--- src/rtl/seven_segs_scan_if.sv ---
`default_nettype none
// +------------------------------------------------------------------+
// | seven_segs_scan_if : value/enable in, digit-drive bus out        |
// | Revision: 1.0                                                    |
// +------------------------------------------------------------------+
interface seven_segs_scan_if #(
  parameter int NUM_DIGITS = 8
);
  logic [4*NUM_DIGITS-1:0] Value;
  logic                    Enable;
  logic [3:0]              Digit;
  logic                    EnableSegs;
  logic [NUM_DIGITS-1:0]   DigitEn;
  logic                    FrameDone;

  modport master (
    output Value,
    output Enable,
    input  Digit,
    input  EnableSegs,
    input  DigitEn,
    input  FrameDone
  );

  modport slave (
    input  Value,
    input  Enable,
    output Digit,
    output EnableSegs,
    output DigitEn,
    output FrameDone
  );
endinterface
`default_nettype wire

--- src/rtl/seven_segs_scan.sv ---
`default_nettype none
// +------------------------------------------------------------------+
// | seven_segs_scan : multiplexed digit scanner with frame snapshot  |
// | Option macro: SEVEN_SEGS_LEADING_ZERO_BLANK_EN    Revision: 1.0  |
// +------------------------------------------------------------------+
module seven_segs_scan #(
  parameter int NUM_DIGITS   = 8,
  parameter int SCAN_DIV     = 50000,
  parameter int BLANK_CYCLES = 16
) (
  input  wire logic        Clk,
  input  wire logic        Rst_n,
  seven_segs_scan_if.slave bus
);

  localparam int VAL_W = 4 * NUM_DIGITS;
  localparam int CNT_W = (SCAN_DIV > 1) ? $clog2(SCAN_DIV) : 1;
  localparam int IDX_W = (NUM_DIGITS > 1) ? $clog2(NUM_DIGITS) : 1;

  localparam logic [CNT_W-1:0] BLANK_LAST = CNT_W'(BLANK_CYCLES - 1);
  localparam logic [CNT_W-1:0] SLOT_LAST  = CNT_W'(SCAN_DIV - 1);
  localparam logic [IDX_W-1:0] IDX_LAST   = IDX_W'(NUM_DIGITS - 1);

  typedef enum logic [1:0] {
    S_IDLE  = 2'd0,
    S_BLANK = 2'd1,
    S_SHOW  = 2'd2
  } state_t;

  state_t             state, state_nxt;
  logic [IDX_W-1:0]   idx, idx_nxt;
  logic [CNT_W-1:0]   cnt, cnt_nxt;
  logic [VAL_W-1:0]   shadow, shadow_nxt;
  logic               frame_done_nxt;

  logic [3:0]            digit_nxt;
  logic                  segs_nxt;
  logic [NUM_DIGITS-1:0] digit_en_nxt;
  logic                  suppress;

  logic [3:0] nib [NUM_DIGITS];

  for (genvar i = 0; i < NUM_DIGITS; i++) begin : g_nib
    assign nib[i] = shadow[4*i +: 4];
  end

`ifdef SEVEN_SEGS_LEADING_ZERO_BLANK_EN
  // A digit is a leading zero when it and every more significant nibble are zero.
  logic [NUM_DIGITS-1:0] upper_zero;

  for (genvar i = 0; i < NUM_DIGITS; i++) begin : g_lz
    assign upper_zero[i] = (shadow[VAL_W-1:4*i] == '0);
  end

  assign suppress = (idx != '0) && upper_zero[idx];
`else
  assign suppress = 1'b0;
`endif

  always_ff @(posedge Clk) begin
    if (!Rst_n) begin
      state  <= S_IDLE;
      idx    <= '0;
      cnt    <= '0;
      shadow <= '0;
    end else begin
      state  <= state_nxt;
      idx    <= idx_nxt;
      cnt    <= cnt_nxt;
      shadow <= shadow_nxt;
    end
  end

  always_comb begin
    state_nxt      = state;
    idx_nxt        = idx;
    cnt_nxt        = cnt;
    shadow_nxt     = shadow;
    frame_done_nxt = 1'b0;

    if (!bus.Enable) begin
      state_nxt = S_IDLE;
      idx_nxt   = '0;
      cnt_nxt   = '0;
    end else begin
      case (state)
        S_IDLE: begin
          shadow_nxt = bus.Value;
          idx_nxt    = '0;
          cnt_nxt    = '0;
          state_nxt  = S_BLANK;
        end
        S_BLANK: begin
          cnt_nxt = cnt + 1'b1;
          if (cnt == BLANK_LAST) begin
            state_nxt = S_SHOW;
          end
        end
        S_SHOW: begin
          if (cnt == SLOT_LAST) begin
            cnt_nxt   = '0;
            state_nxt = S_BLANK;
            if (idx == IDX_LAST) begin
              // Frame boundary: the only point where a new value is captured.
              idx_nxt        = '0;
              shadow_nxt     = bus.Value;
              frame_done_nxt = 1'b1;
            end else begin
              idx_nxt = idx + 1'b1;
            end
          end else begin
            cnt_nxt = cnt + 1'b1;
          end
        end
        default: begin
          state_nxt = S_IDLE;
          idx_nxt   = '0;
          cnt_nxt   = '0;
        end
      endcase
    end
  end

  // Drive levels follow the current state one cycle later; a sampled Enable=0
  // darkens the display at the same edge that returns the FSM to IDLE.
  always_comb begin
    digit_nxt    = 4'h0;
    segs_nxt     = 1'b0;
    digit_en_nxt = '0;
    if (bus.Enable && (state == S_SHOW)) begin
      digit_nxt = nib[idx];
      if (!suppress) begin
        segs_nxt     = 1'b1;
        digit_en_nxt = NUM_DIGITS'(1) << idx;
      end
    end
  end

  always_ff @(posedge Clk) begin
    if (!Rst_n) begin
      bus.Digit      <= 4'h0;
      bus.EnableSegs <= 1'b0;
      bus.DigitEn    <= '0;
      bus.FrameDone  <= 1'b0;
    end else begin
      bus.Digit      <= digit_nxt;
      bus.EnableSegs <= segs_nxt;
      bus.DigitEn    <= digit_en_nxt;
      bus.FrameDone  <= frame_done_nxt;
    end
  end

endmodule
`default_nettype wire

--- src/flat_wrapper.sv ---
// flat-port wrapper written by rule: the top's interface ports become plain ports
module seven_segs_scan_flat 
#(
  parameter int NUM_DIGITS   = 8,
  parameter int SCAN_DIV     = 50000,
  parameter int BLANK_CYCLES = 16
)
  (Clk, Rst_n, bus_Value, bus_Enable, bus_Digit, bus_EnableSegs, bus_DigitEn, bus_FrameDone);
  seven_segs_scan_if #(.NUM_DIGITS(NUM_DIGITS)) bus_i ();
  input  wire logic Clk;
  input  wire logic Rst_n;
  input wire logic [$bits(bus_i.Value)-1:0] bus_Value;
  input wire logic [$bits(bus_i.Enable)-1:0] bus_Enable;
  output wire logic [$bits(bus_i.Digit)-1:0] bus_Digit;
  output wire logic [$bits(bus_i.EnableSegs)-1:0] bus_EnableSegs;
  output wire logic [$bits(bus_i.DigitEn)-1:0] bus_DigitEn;
  output wire logic [$bits(bus_i.FrameDone)-1:0] bus_FrameDone;
  assign bus_i.Value = bus_Value;
  assign bus_i.Enable = bus_Enable;
  assign bus_Digit = bus_i.Digit;
  assign bus_EnableSegs = bus_i.EnableSegs;
  assign bus_DigitEn = bus_i.DigitEn;
  assign bus_FrameDone = bus_i.FrameDone;
  seven_segs_scan #(.NUM_DIGITS(NUM_DIGITS), .SCAN_DIV(SCAN_DIV), .BLANK_CYCLES(BLANK_CYCLES)) u_core (.Clk(Clk), .Rst_n(Rst_n), .bus(bus_i));
endmodule
--- config.mk ---
export PLATFORM = ihp-sg13g2
export DESIGN_NAME = seven_segs_scan_flat
export DESIGN_NICKNAME = d
export VERILOG_FILES = /design/src/rtl/seven_segs_scan_if.sv /design/src/rtl/seven_segs_scan.sv /design/src/flat_wrapper.sv
export SDC_FILE = /design/constraint.sdc
export NUM_CORES = 1
export LEC_CHECK = 0
export BUFFER_PORTS_ARGS = -buffer_cell sg13g2_buf_2
export CAP_MARGIN = 20
export CORE_ASPECT_RATIO = 1.5
export CORE_UTILIZATION = 55
export CTS_CLUSTER_DIAMETER = 50
export CTS_CLUSTER_SIZE = 7
export DETAILED_ROUTE_END_ITERATION = 12
export PLACE_DENSITY = 0.84
export SYNTH_ARGS = -nofsm -noshare
export SYNTH_HDL_FRONTEND = slang
export SYNTH_SLANG_ARGS = --single-unit
--- constraint.sdc ---
create_clock -name Clk -period 2.05 [get_ports Clk]
set_input_delay 0.41 -clock Clk [delete_from_list [all_inputs] [get_ports Clk]]
set_output_delay 0.41 -clock Clk [all_outputs]
set_load 0.02 [all_outputs]
==> metrics.md, run 1 <==
| Metric | Value |
|---|---|
| Status | finished with violations |
| Failing checks | fanout limit |
| Largest stage delay, worst path | ~0.29 ns |
| Tap cells | 0 |
| Most area-consuming cells after synthesis | dfrbpq_1 54%, and2_1 9.8%, mux2_1 8.9% |
| DR WL Metal3 | around 3700 um |
| Multi-input logic area | between 0.002 and 0.003 mm^2 |
| Critical path startpoint category | register |
| Resize count post-CTS | 0 |
| Post-CTS Setup Inserts | 0 |
| Critical Path, Cell by Cell | and2_2, nand4_1, nor4_2, a21oi_2, buf_1, buf_1, mux2_1 |
| Fraction of layout cells with a size suffix above 1 | 16.4% |
| HP Class | reg -> reg |
| P_leak | between 200 and 250 nW |
| Gr usage total | ~7.0% |
| Pre-CTS setup slack | roughly 0.45 ns |
| CP most frequent cell | buf_1 |
| Distinct cells, synth | 32 |
| Routed len/inst | ~21 um |
| DRC | 0 |
| Worst-skew pair later-pin latency | about 0.33 ns |
| Critical Path Slowest Stage Cell | nand4_1 |
| Synth Register Bits | 67 |
| Worst Path Required | around 2.3 ns |
| Levels on crit path | 7 |
| Worst Slack Setup Final | between 0.4 and 0.5 ns |
| Initial Util | between 50% and 60% |
| Hold_buf cts | 0 |
| Initial DRT Pass Iterations | 5 |
| Mapped Area | roughly 0.006 mm^2 |
| R2R cell count | 7 |
| Clk buf depth | 2 |
| Initial antenna violation count | 0 |
| Setup_tns | 0 ns |
| Power density over the cells | between 300 and 400 mW/mm^2 |
| Comb pwr share | ~4.7% |
| RSZ-0062 raised after global routing | no |
| Avg Cell Area, Syn | roughly 20 um^2 |
| Top_reg_cell synth | dfrbpq_1 |
| Routed vias/inst | ~5.2 |
| FILL cells | slightly above 500 |
| Metal2 WL | approximately 5400 um |
| Number of cell rows | 33 |
| Final Cycle Share | around four fifths |
| Vias | around 2,400 |
| CORE AREA | ~0.011 mm^2 |
| CP top delay family | simple AND/OR/NAND/NOR gates |
| Clock share of power | between 30% and 40% |
| Utilization after layout | roughly 70% |
| Post-Layout Inst Area | approximately 0.0074 mm^2 |
| Clock sink count | 67 |
| Worst hold path stage count | 1 |
| Sequential fraction of the synthesis area | a little over half |
| Antenna-violating nets left | 0 |
| Vias in the first global route | 2,534 |
| CTS tree | built |
| Post-Synthesis Cells | between 300 and 400 |
| Nets | between 400 and 500 |
| WL final | roughly 9400 um |
| Yosys top cell area share | a little over half |
| Critical path buffers and inverters | 2 |
| Largest net degree at the start of global routing | 17 |
| Buffers on Ports | 48 |
| Slew @ Worst Pin | 0.307 ns |
| Setup Crit Path Kind | reg -> reg |
| Peak Freq | between 600 and 700 MHz |
| Final min period | about 1.6 ns |
| Placed Area | around 0.007 mm^2 |
| Most frequent cells in the layout | 67 x dfrbpq_1, 67 x tiehi, 66 x and2_1 |
| Fin Hold WS | roughly 0.32 ns |
| Clock root buffer | buf_4 |
| Relative slew slack | roughly 88% |
| Int Power | 2.50 mW |
| MaxCap Viol Count | 0 |
| Sw Share | 14.8% |
| # setup viols final | 0 |
| Die ar. | around 0.020 mm^2 |
| Flop pwr share | between 60 and 70% |
| First-pass GRT wire length | roughly 15,000 um |
| P&R area growth vs syn | 22.1% |
| Diode count | 0 |
| Routed Metal4 length | 330 um |
| NetSw | ~0.43 mW |
| Total gr overflow | 0 |
| Synthesis Warnings | 1 |
| Critical path data arrival time | 1.86 ns |
| Final GP Congestion | about 0.5 |
| Final Slew Violations | 0 |
| Peak VDD IR | 3.56 mV |
| Crit Path Max Fanout | 8 |
| Reg clk slew, reported paths | roughly 0.03 ns |
| Synth area leader | dfrbpq_1 |
| Cts bufs inserted | 17 |
| Max-fanout violation count | 1 |
| H-Tree Depth | 4 |
| Die width | around 120 um |
| Boundary Pins | between 40 and 50 |
| Die Height | 164 um |
| FF+latch area | about 0.0033 mm^2 |
| Layout Skew | approximately 0.0056 ns |
| Final hold violations | 0 |
| Hpwl dp | 7250 um |
| Crit. End Element | register |
| First DRT Iteration DRCs | between 150 and 200 |
==> layout make-up <==
| class | instances | area share (%) |
|---|---|---|
| Multi-Input combinational cell | 218 | 34.9 |
| Timing Repair Buffer | 68 | 7.80 |
| Tie cell | 67 | 6.54 |
| Clock buffer | 17 | 5.27 |
| Inverter | 6 | 0.439 |
| Clock inverter | 13 | 0.951 |
| Sequential cell | 67 | 44.1 |
==> power groups by stage <==
stage | registers, mW | clock network (mW) | logic (mW)
after global placement | 1.85 | 0 | 0.133
after global routing | 1.83 | 1.04 | 0.154
after CTS | 1.83 | 0.983 | 0.136
after floorplan | 1.84 | 0 | 0.107
final | 1.83 | 0.967 | 0.137
after detailed placement | 1.85 | 0 | 0.135
==> per-layer routing <==
layer | GRT usage (%) | part of all wire [%] | vias up
Metal5 | 0 | 0.21 | -
Metal4 | 0.400 | 3.5 | 2
Metal3 | 10.1 | 39 | 49
Metal2 | 18.5 | 57 | 1018
Metal1 | - | - | 1318
==> worst paths after layout <==
check                           startpoint                             end  slack (ns)
setup reg to reg  u_core.cnt[8]$_SDFF_PN0_  u_core.shadow[30]$_SDFFE_PN0P_        0.40
setup / recovery  u_core.cnt[8]$_SDFF_PN0_  u_core.shadow[30]$_SDFFE_PN0P_        0.40
hold / removal    u_core.cnt[0]$_SDFF_PN0_        u_core.cnt[0]$_SDFF_PN0_        0.32
hold reg to reg   u_core.cnt[0]$_SDFF_PN0_        u_core.cnt[0]$_SDFF_PN0_        0.32
==> state kept, by name, indices dropped and copies added, names as in the netlist <==
signal	cells
u_core.bus.DigitEn	8
u_core.bus.EnableSegs	1
u_core.idx	3
u_core.state	2
u_core.bus.FrameDone	1
u_core.shadow	32
u_core.bus.Digit	4
u_core.cnt	16
==> through the flow <==
stage | std cells | power [mW]
6_report | 456 | 2.93
5_1_grt | 456 | 3.02
4_1_cts | 456 | 2.95
3_5_place_dp | 426 | 1.98
3_3_place_gp | 426 | 1.98
2_1_floorplan | 375 | 1.95
==> cells by family (layout without fill, tap and decap cells) <==
| kind of cell | count (synthesis) | in the layout | synth area share, % |
|---|---|---|---|
| mux | 40 | 40 | 14.6 |
| buf+inv | 23 | 104 | 3.40 |
| other cells | 1 | 67 | 0.119 |
| compound gates | 14 | 14 | 2.29 |
| simple gates | 149 | 149 | 22.1 |
| xor+xnor | 15 | 15 | 3.57 |
| flops | 67 | 67 | 53.9 |
==> synth_stat cells, types with 6 or more instances <==
master    count
and2_1       66
mux2_1       30
a21oi_1       6
xor2_1       10
buf_1        13
nand2_1      21
inv_1         6
dfrbpq_1     67
nor2_1       22
nor3_1        6
mux4_1        8
nand3_1       7
(Power assumes the default switching activity.)
==> run 2, diff against run 1 <==
ABC_AREA = 1   (was default)
CORE_UTILIZATION = 51   (was 55)
PLACE_DENSITY = 0.83   (was 0.84)
clock period = 1.5 ns   (was 2.05 ns; I/O delays follow)
==> metrics.md, run 2 <==
| Metric | Value |
|---|---|
| CORE AREA | 0.0104 mm^2 (-2.2%) |
| Vias in the first global route | 2,610 (+3.0%) |
| HP Class | in -> reg |
| Top sig layer | Metal4 |
| R2R cell count | 11 (+4) |
| Final hold violations | 0 (unchanged) |
| Most area-consuming cells after synthesis | dfrbpq_1 61%, a21oi_1 7.2%, inv_1 6.2% |
| Largest net degree at the start of global routing | 17 (unchanged) |
| Sequential fraction of the synthesis area | 60.7% (+6.8 points) |
| Routed vias/inst | 5.18 (-0.96%) |
| P&R area growth vs syn | 31.4% |
| Mapped Area | 0.00541 mm^2 (-11%) |
| Most flop-heavy register | u_core.shadow |
| Distinct cells, synth | 23 (-28%) |
| Metal2 WL | 6490 um (+21%) |
| Total chip power | 4.03 mW (+37%) |
| Tap cells | 0 (unchanged) |
| Diode count | 0 (unchanged) |
| Initial antenna violation count | 0 (unchanged) |
| Post-Synthesis Cells | 325 (+5.2%) |
| Failing checks | fanout limit |
| Initial Util | 51.9% (-5.2 points) |
| Power density over the cells | 567 mW/mm^2 (+44%) |
| Critical Path, Cell by Cell | nand2_2, nor3_2, inv_2, nor3_2, nand3b_1, nand2b_1, nand4_1, buf_4, buf_4, o21ai_1, a21oi_1 |
| Gr usage total | 7.74% (+0.71 points) |
| Total gr overflow | 0 (unchanged) |
| Nets | 523 (+9.0%) |
| Crit. End Element | register |
| Peak Freq | 692 MHz (+14%) |
| Status | finished with violations |
| FILL cells | 502 (-1.8%) |
| Hold Path Origin | bus_Value[29] |
| MaxCap Viol Count | 0 (unchanged) |
| Clock sink count | 67 (unchanged) |
| Antenna-violating nets left | 0 (unchanged) |
| Critical path startpoint category | register |
| Fraction of layout cells with a size suffix above 1 | 19.0% (+2.6 points) |
| Layout Skew | 0.00404 ns (-0.00160 ns) |
| CTS tree | built |
| Final GP Congestion | 0.486 (-1.4%) |
| Synth Register Bits | 67 (unchanged) |
| Clock root buffer | buf_4 |
| Critical Path Slowest Stage Cell | dfrbpq_2 |
| Setup Crit Path Kind | reg -> reg |
| CP top delay family | simple AND/OR/NAND/NOR gates |
| Synthesis Warnings | 1 (unchanged) |
| Biggest registers after layout | u_core.shadow (32), u_core.cnt (16), u_core.bus.DigitEn (8) |
| Yosys top cell area share | 60.7% (+6.8 points) |
| Max FFs per register | 32 (unchanged) |
| Synth top cells by count | 67 x dfrbpq_1, 62 x inv_1, 43 x a21oi_1, 36 x o21ai_1, 35 x nor2_1 |
| Critical path data arrival time | 1.65 ns (-0.21 ns) |
| Initial DRT Pass Iterations | 4 (-1) |
| Top_reg_cell synth | dfrbpq_1 |
| Synth area leader | dfrbpq_1 |
| Avg Cell Area, Syn | 16.6 um^2 (-16%) |
| Die ar. | 0.0192 mm^2 (-3.2%) |
| DR WL Metal3 | 3400 um (-7.9%) |
| Routed Metal4 length | 339 um (+2.7%) |
| H-Tree Depth | 4 (unchanged) |
| Die width | 119 um (-1.5%) |
| Largest stage delay, worst path | 0.19 ns (-0.10 ns) |
| Number of cell rows | 33 (unchanged) |
| Die Height | 161 um (-1.7%) |
| P_leak | 246 nW (+1.8%) |
| Final Slew Violations | 0 (unchanged) |
| Vias | 2,587 (+8.4%) |
| Final min period | 1.44 ns (-0.203 ns) |
| Crit Reg-Reg Startpoint | u_core.cnt[1]$_SDFF_PN0_ |
| Most common cell after layout, fill and taps aside | inv_1 |
| Worst hold path stage count | 3 (+2) |
| Most frequent cells in the layout | 71 x inv_1, 67 x tiehi, 63 x dfrbpq_1 |
| Critical path buffers and inverters | 3 (+1) |
| Finished Layout Cells | 499 (+9.4%) |
| Relative slew slack | 86.9% (-0.85 points) |
| Reg2reg setup slack | 0.06 ns (-0.35 ns) |
| Slew @ Worst Pin | 0.329 ns (+0.0213 ns) |
| Reg clk slew, reported paths | 0.03 ns (about the same) |
| Worst Path Required | 1.71 ns (-0.55 ns) |
| RSZ-0062 raised after global routing | yes |
| Boundary Pins | 49 (unchanged) |
| Peak VDD IR | 8.06 mV (+130%) |
| Clk buf depth | 2 (unchanged) |
| Routed len/inst | 20.5 um (-0.83%) |
| First-pass GRT wire length | 16,100 um (+4.9%) |
| FF-to-FF End | u_core.shadow[23]$_SDFFE_PN0P_ |
| Post-Place Cells | 453 (+6.3%) |
| Max-fanout violation count | 1 (unchanged) |
| WHS Endpoint | u_core.shadow[29]$_SDFFE_PN0P_ |
| Crit Path Max Fanout | 5 (-3) |
| WL final | 10,200 um (+8.5%) |
| Cts bufs inserted | 17 (unchanged) |
| # setup viols final | 0 (unchanged) |
| Buffers on Ports | 48 (unchanged) |
| First DRT Iteration DRCs | 180 (-0.55%) |
| Hpwl dp | 7810 um (+7.7%) |
| Top-count cell post-synth | dfrbpq_1 |
| DRC | 0 (unchanged) |
| Worst-skew pair later-pin latency | 0.33 ns (about the same) |
| Final Cycle Share | 96.3% (+16 points) |
## run 2: cell count changes in the layout (fill, tap and decap cells not counted), sizes merged, moves of 7 or more
cell	before	now
nor4	7	0
nor3	7	18
nor2	22	35
a221oi	0	10
inv	19	75
mux4	8	0
and2	67	1
o21ai	5	36
xor2	10	0
buf	85	106
a21oi	8	43
mux2	32	0
## run 2: cell type report
class	instances	area (um^2)	share of cell area (%)
Timing Repair Buffer	89	806	11.3
Sequential cell	67	3290	46.3
Tie cell	67	486	6.84
Inverter	62	348	4.90
Multi-Input combinational cell	184	1710	24.1
Clock inverter	13	70.8	0.996
Clock buffer	17	392	5.51
## run 2: report_power, final
part | internal (mW) | switching [mW]
clock | 0.828 | 0.509
sequential | 2.49 | 0.0214
combinational | 0.0713 | 0.104
## run 2: metal layers
layer   GRT usage, %  up-vias
Metal4         0.122        0
Metal1             -     1399
Metal5             0        -
Metal3          9.46       76
Metal2          23.0     1112
## run 2: how the worst max path moves through the flow
| stage | from | slack [ns] | to | depth (start not counted) |
|---|---|---|---|---|
| after floorplan | u_core.cnt[0]$_SDFF_PN0_ | 0.14 | u_core.cnt[15]$_SDFF_PN0_ | 9 |
| after global placement | u_core.cnt[0]$_SDFF_PN0_ | 0.07 | u_core.cnt[15]$_SDFF_PN0_ | 10 |
| after detailed placement | u_core.cnt[0]$_SDFF_PN0_ | 0.003 | u_core.shadow[23]$_SDFFE_PN0P_ | 11 |
| after CTS | u_core.cnt[0]$_SDFF_PN0_ | 0.001 | u_core.shadow[23]$_SDFFE_PN0P_ | 11 |
| after global routing | u_core.cnt[1]$_SDFF_PN0_ | -0.03 | u_core.shadow[28]$_SDFFE_PN0P_ | 11 |
| final | u_core.cnt[1]$_SDFF_PN0_ | 0.06 | u_core.shadow[23]$_SDFFE_PN0P_ | 11 |
## run 2: cells by family (layout without fill, tap and decap cells)
logic type / after synthesis / count (layout) / share of synthesized area (%)
AO/OA/AOI/OAI: 93 / 93 / 16.7
XOR/XNOR: 1 / 1 / 0.268
buffers and inverters: 73 / 181 / 7.95
flip-flops: 67 / 67 / 60.7
other: 1 / 67 / 0.134
AND/OR/NAND/NOR: 90 / 90 / 14.3
## run 2: per-stage QoR
stage | area, um^2 | setup slack [ns] | util (%) | TNS, ns | hold WS, ns
after floorplan | 5890 | 0.137 | - | 0 | 0.259
final | 7110 | 0.0559 | 68.2 | 0 | 0.174
after CTS | 6980 | 0.00133 | 67.0 | 0 | 0.159
after global routing | 7110 | -0.0318 | 68.2 | -0.170 | 0.146
after detailed placement | 6460 | 0.00317 | 62.0 | 0 | 0.284
after global placement | 6460 | 0.0656 | 62.0 | 0 | 0.270
## run 2: timing repair
item	CTS	global route
hold buffers	0	0
setup endpoints to repair	14	40
pin swaps	1	8
setup buffers	8	9
gates resized for setup	1	21
## run 2: tightest hold or removal path: cells and delay by family
kind                   cells  cell delay (ns)
AOI/OAI and AO/OA          2             0.11
buffers and inverters      1             0.06
==> run 3, diff against run 2 <==
ABC_AREA = default   (was 1)
CORE_UTILIZATION = 52   (was 51)
==> metrics.md, run 3 (synthesis results as in run 1) <==
| Metric | Value |
|---|---|
| Status | finished with violations |
| Failing checks | fanout limit |
| Vias in the first global route | 2,539 (-2.7%) |
| Final GP Congestion | 0.487 (+0.10%) |
| Final min period | 1.36 ns (-0.0797 ns) |
| Hpwl dp | 7680 um (-1.7%) |
| Clock root buffer | buf_4 |
| P&R area growth vs syn | 23.1% |
| Setup_tns | 0 ns (unchanged) |
| Clock share of power | 33.1% (about the same) |
| Tap cells | 0 (unchanged) |
| Nets | 486 (-7.1%) |
| DR WL Metal3 | 3580 um (+5.4%) |
| Clock sink count | 67 (unchanged) |
| Largest stage delay, worst path | 0.22 ns (+0.03 ns) |
| Reg2reg setup slack | 0.14 ns (+0.08 ns) |
| Slew @ Worst Pin | 0.245 ns (-0.0840 ns) |
| Fraction of layout cells with a size suffix above 1 | 17.3% (-1.7 points) |
| Post-CTS Setup Inserts | 0 (-8) |
| Final Cycle Share | 91.0% (-5.3 points) |
| Number of cell rows | 34 (+3.0%) |
| Sw Share | 15.2% (-0.59 points) |
| Most frequent cells in the layout | 67 x dfrbpq_1, 67 x tiehi, 66 x and2_1 |
| Largest net degree at the start of global routing | 17 (unchanged) |
| FF+latch area | 0.00328 mm^2 (-0.22%) |
| Antenna-violating nets left | 0 (unchanged) |
| Critical path buffers and inverters | 1 (-2) |
| Max FFs per register | 32 (unchanged) |
| Crit Path Max Fanout | 8 (+3) |
| DRC | 0 (unchanged) |
| Cts bufs inserted | 17 (unchanged) |
| Vias | 2,437 (-5.8%) |
| First-pass GRT wire length | 16,200 um (+0.63%) |
| FILL cells | 576 (+15%) |
| CTS tree | built |
| Most flop-heavy register | u_core.shadow |
| Buffers on Ports | 48 (unchanged) |
| Critical Path Slowest Stage Cell | dfrbpq_1 |
| Critical Path, Cell by Cell | and4_1, nand3_1, nor4_2, a21oi_2, buf_2, mux2_1 |
| Final hold violations | 0 (unchanged) |
| Critical path startpoint category | register |
| H-Tree Depth | 4 (unchanged) |
| Routed len/inst | 21.5 um (+5.0%) |
| Worst-skew pair later-pin latency | 0.33 ns (about the same) |
| Die Height | 168 um (+4.0%) |
| # setup viols final | 0 (unchanged) |
| P_leak | 274 nW (+11%) |
| Diode count | 0 (unchanged) |
| Peak Freq | 733 MHz (+5.8%) |
| Multi-input logic area | 0.00259 mm^2 (+51%) |
| Die ar. | 0.0207 mm^2 (+7.7%) |
| Initial antenna violation count | 0 (unchanged) |
| First DRT Iteration DRCs | 126 (-30%) |
| Peak VDD IR | 7.56 mV (-6.2%) |
| Boundary Pins | 49 (unchanged) |
| Initial Util | 54.0% (+2.0 points) |
| MaxCap Viol Count | 0 (unchanged) |
| Crit. End Element | register |
| NetSw | 0.611 mW (-3.7%) |
| Biggest registers after layout | u_core.shadow (32), u_core.cnt (16), u_core.bus.DigitEn (8) |
| WL final | 9940 um (-2.8%) |
| Power density over the cells | 538 mW/mm^2 (-5.1%) |
| Worst Path Required | 1.71 ns (about the same) |
| Setup Crit Path Kind | reg -> reg |
| Comb pwr share | 4.9% (+0.6 points) |
| RSZ-0062 raised after global routing | no |
| Utilization after layout | 66.4% (-1.8 points) |
| Max-fanout violation count | 1 (unchanged) |
| HP Class | in -> reg |
| Final Slew Violations | 0 (unchanged) |
| Layout Skew | 0.00845 ns (+0.00441 ns) |
| Routed Metal4 length | 483 um (+42%) |
| Metal2 WL | 5870 um (-9.5%) |
| Int Power | 3.42 mW (+0.78%) |
| Relative slew slack | 90.2% (+3.3 points) |
| Routed vias/inst | 5.27 (+1.7%) |
| Die width | 123 um (+3.6%) |
| Total gr overflow | 0 (unchanged) |
| Flop pwr share | 62.0% (-0.4 points) |
| Clk buf depth | 2 (unchanged) |
| CORE AREA | 0.0113 mm^2 (+8.4%) |
| Initial DRT Pass Iterations | 5 (+1) |
| Hold_buf cts | 0 (unchanged) |
| Gr usage total | 7.20% (-0.54 points) |
| CP top delay family | simple AND/OR/NAND/NOR gates |
| Reg clk slew, reported paths | 0.03 ns (about the same) |
| Critical path data arrival time | 1.57 ns (-0.08 ns) |
-- run 3: changes by cell type in the layout (fill, tap and decap cells not counted), moves of 10 or more --
cell / change
inv_1: -52
o21ai_1: -31
mux2_1: +30
a21oi_1: -34
xor2_1: +10
and2_1: +65
nor2_1: -13
a221oi_1: -10
-- run 3: what timing repair did --
item | in CTS | in global routing
setup endpoints to repair | 0 | 7
endpoints found under the hold margin | 0 | 0
gates resized for setup | 0 | 1
-- run 3: worst paths after layout --
path,startpoint,end,depth (start not counted)
worst max register to register,u_core.cnt[0]$_SDFF_PN0_,u_core.shadow[18]$_SDFFE_PN0P_,6
worst min register to register,u_core.cnt[0]$_SDFF_PN0_,u_core.cnt[0]$_SDFF_PN0_,1
worst min-delay path,bus_Value[17],u_core.shadow[17]$_SDFFE_PN0P_,3
worst max-delay path,u_core.cnt[0]$_SDFF_PN0_,u_core.shadow[18]$_SDFFE_PN0P_,6
-- run 3: stage by stage --
| step | cells | hold slack, ns | worst slack (ns) | instance area, um^2 | total power, mW |
|---|---|---|---|---|---|
| final | 462 | 0.226 | 0.136 | 7500 | 4.03 |
| after global routing | 462 | 0.192 | 0.00714 | 7500 | 4.17 |
| after global placement | 432 | 0.292 | 0.190 | 7030 | 2.71 |
| after CTS | 462 | 0.206 | 0.0913 | 7500 | 4.06 |
| after detailed placement | 432 | 0.312 | 0.110 | 7030 | 2.72 |
| after floorplan | 375 | 0.281 | 0.295 | 6570 | 2.66 |
-- run 3: layer usage --
layer   part of all wire [%]  vias up  global-route usage, %
Metal1                     -     1336                      -
Metal2                    59     1034                   21.5
Metal3                    36       67                   8.85
Metal4                   4.9        0                  0.158
Metal5                     0        -                      0
-- run 3: power by group through the flow --
stage / clock (mW) / sequential [mW] / combinational, mW
2_1_floorplan: 0 / 2.52 / 0.146
3_3_place_gp: 0 / 2.52 / 0.186
4_1_cts: 1.36 / 2.50 / 0.193
6_report: 1.33 / 2.50 / 0.196
5_1_grt: 1.45 / 2.50 / 0.217
3_5_place_dp: 0 / 2.52 / 0.192
-- run 3: layout make-up --
type	instances	area share, %
Timing Repair Buffer	74	8.52
Clock inverter	13	0.944
Multi-Input combinational cell	218	34.6
Sequential cell	67	43.8
Tie cell	67	6.49
Clock buffer	17	5.23
Inverter	6	0.436
-- run 3: tightest hold or removal path, stage by stage --
cell	delay, ns
buf_2	0.06
and2_1	0.06
mux2_1	0.10
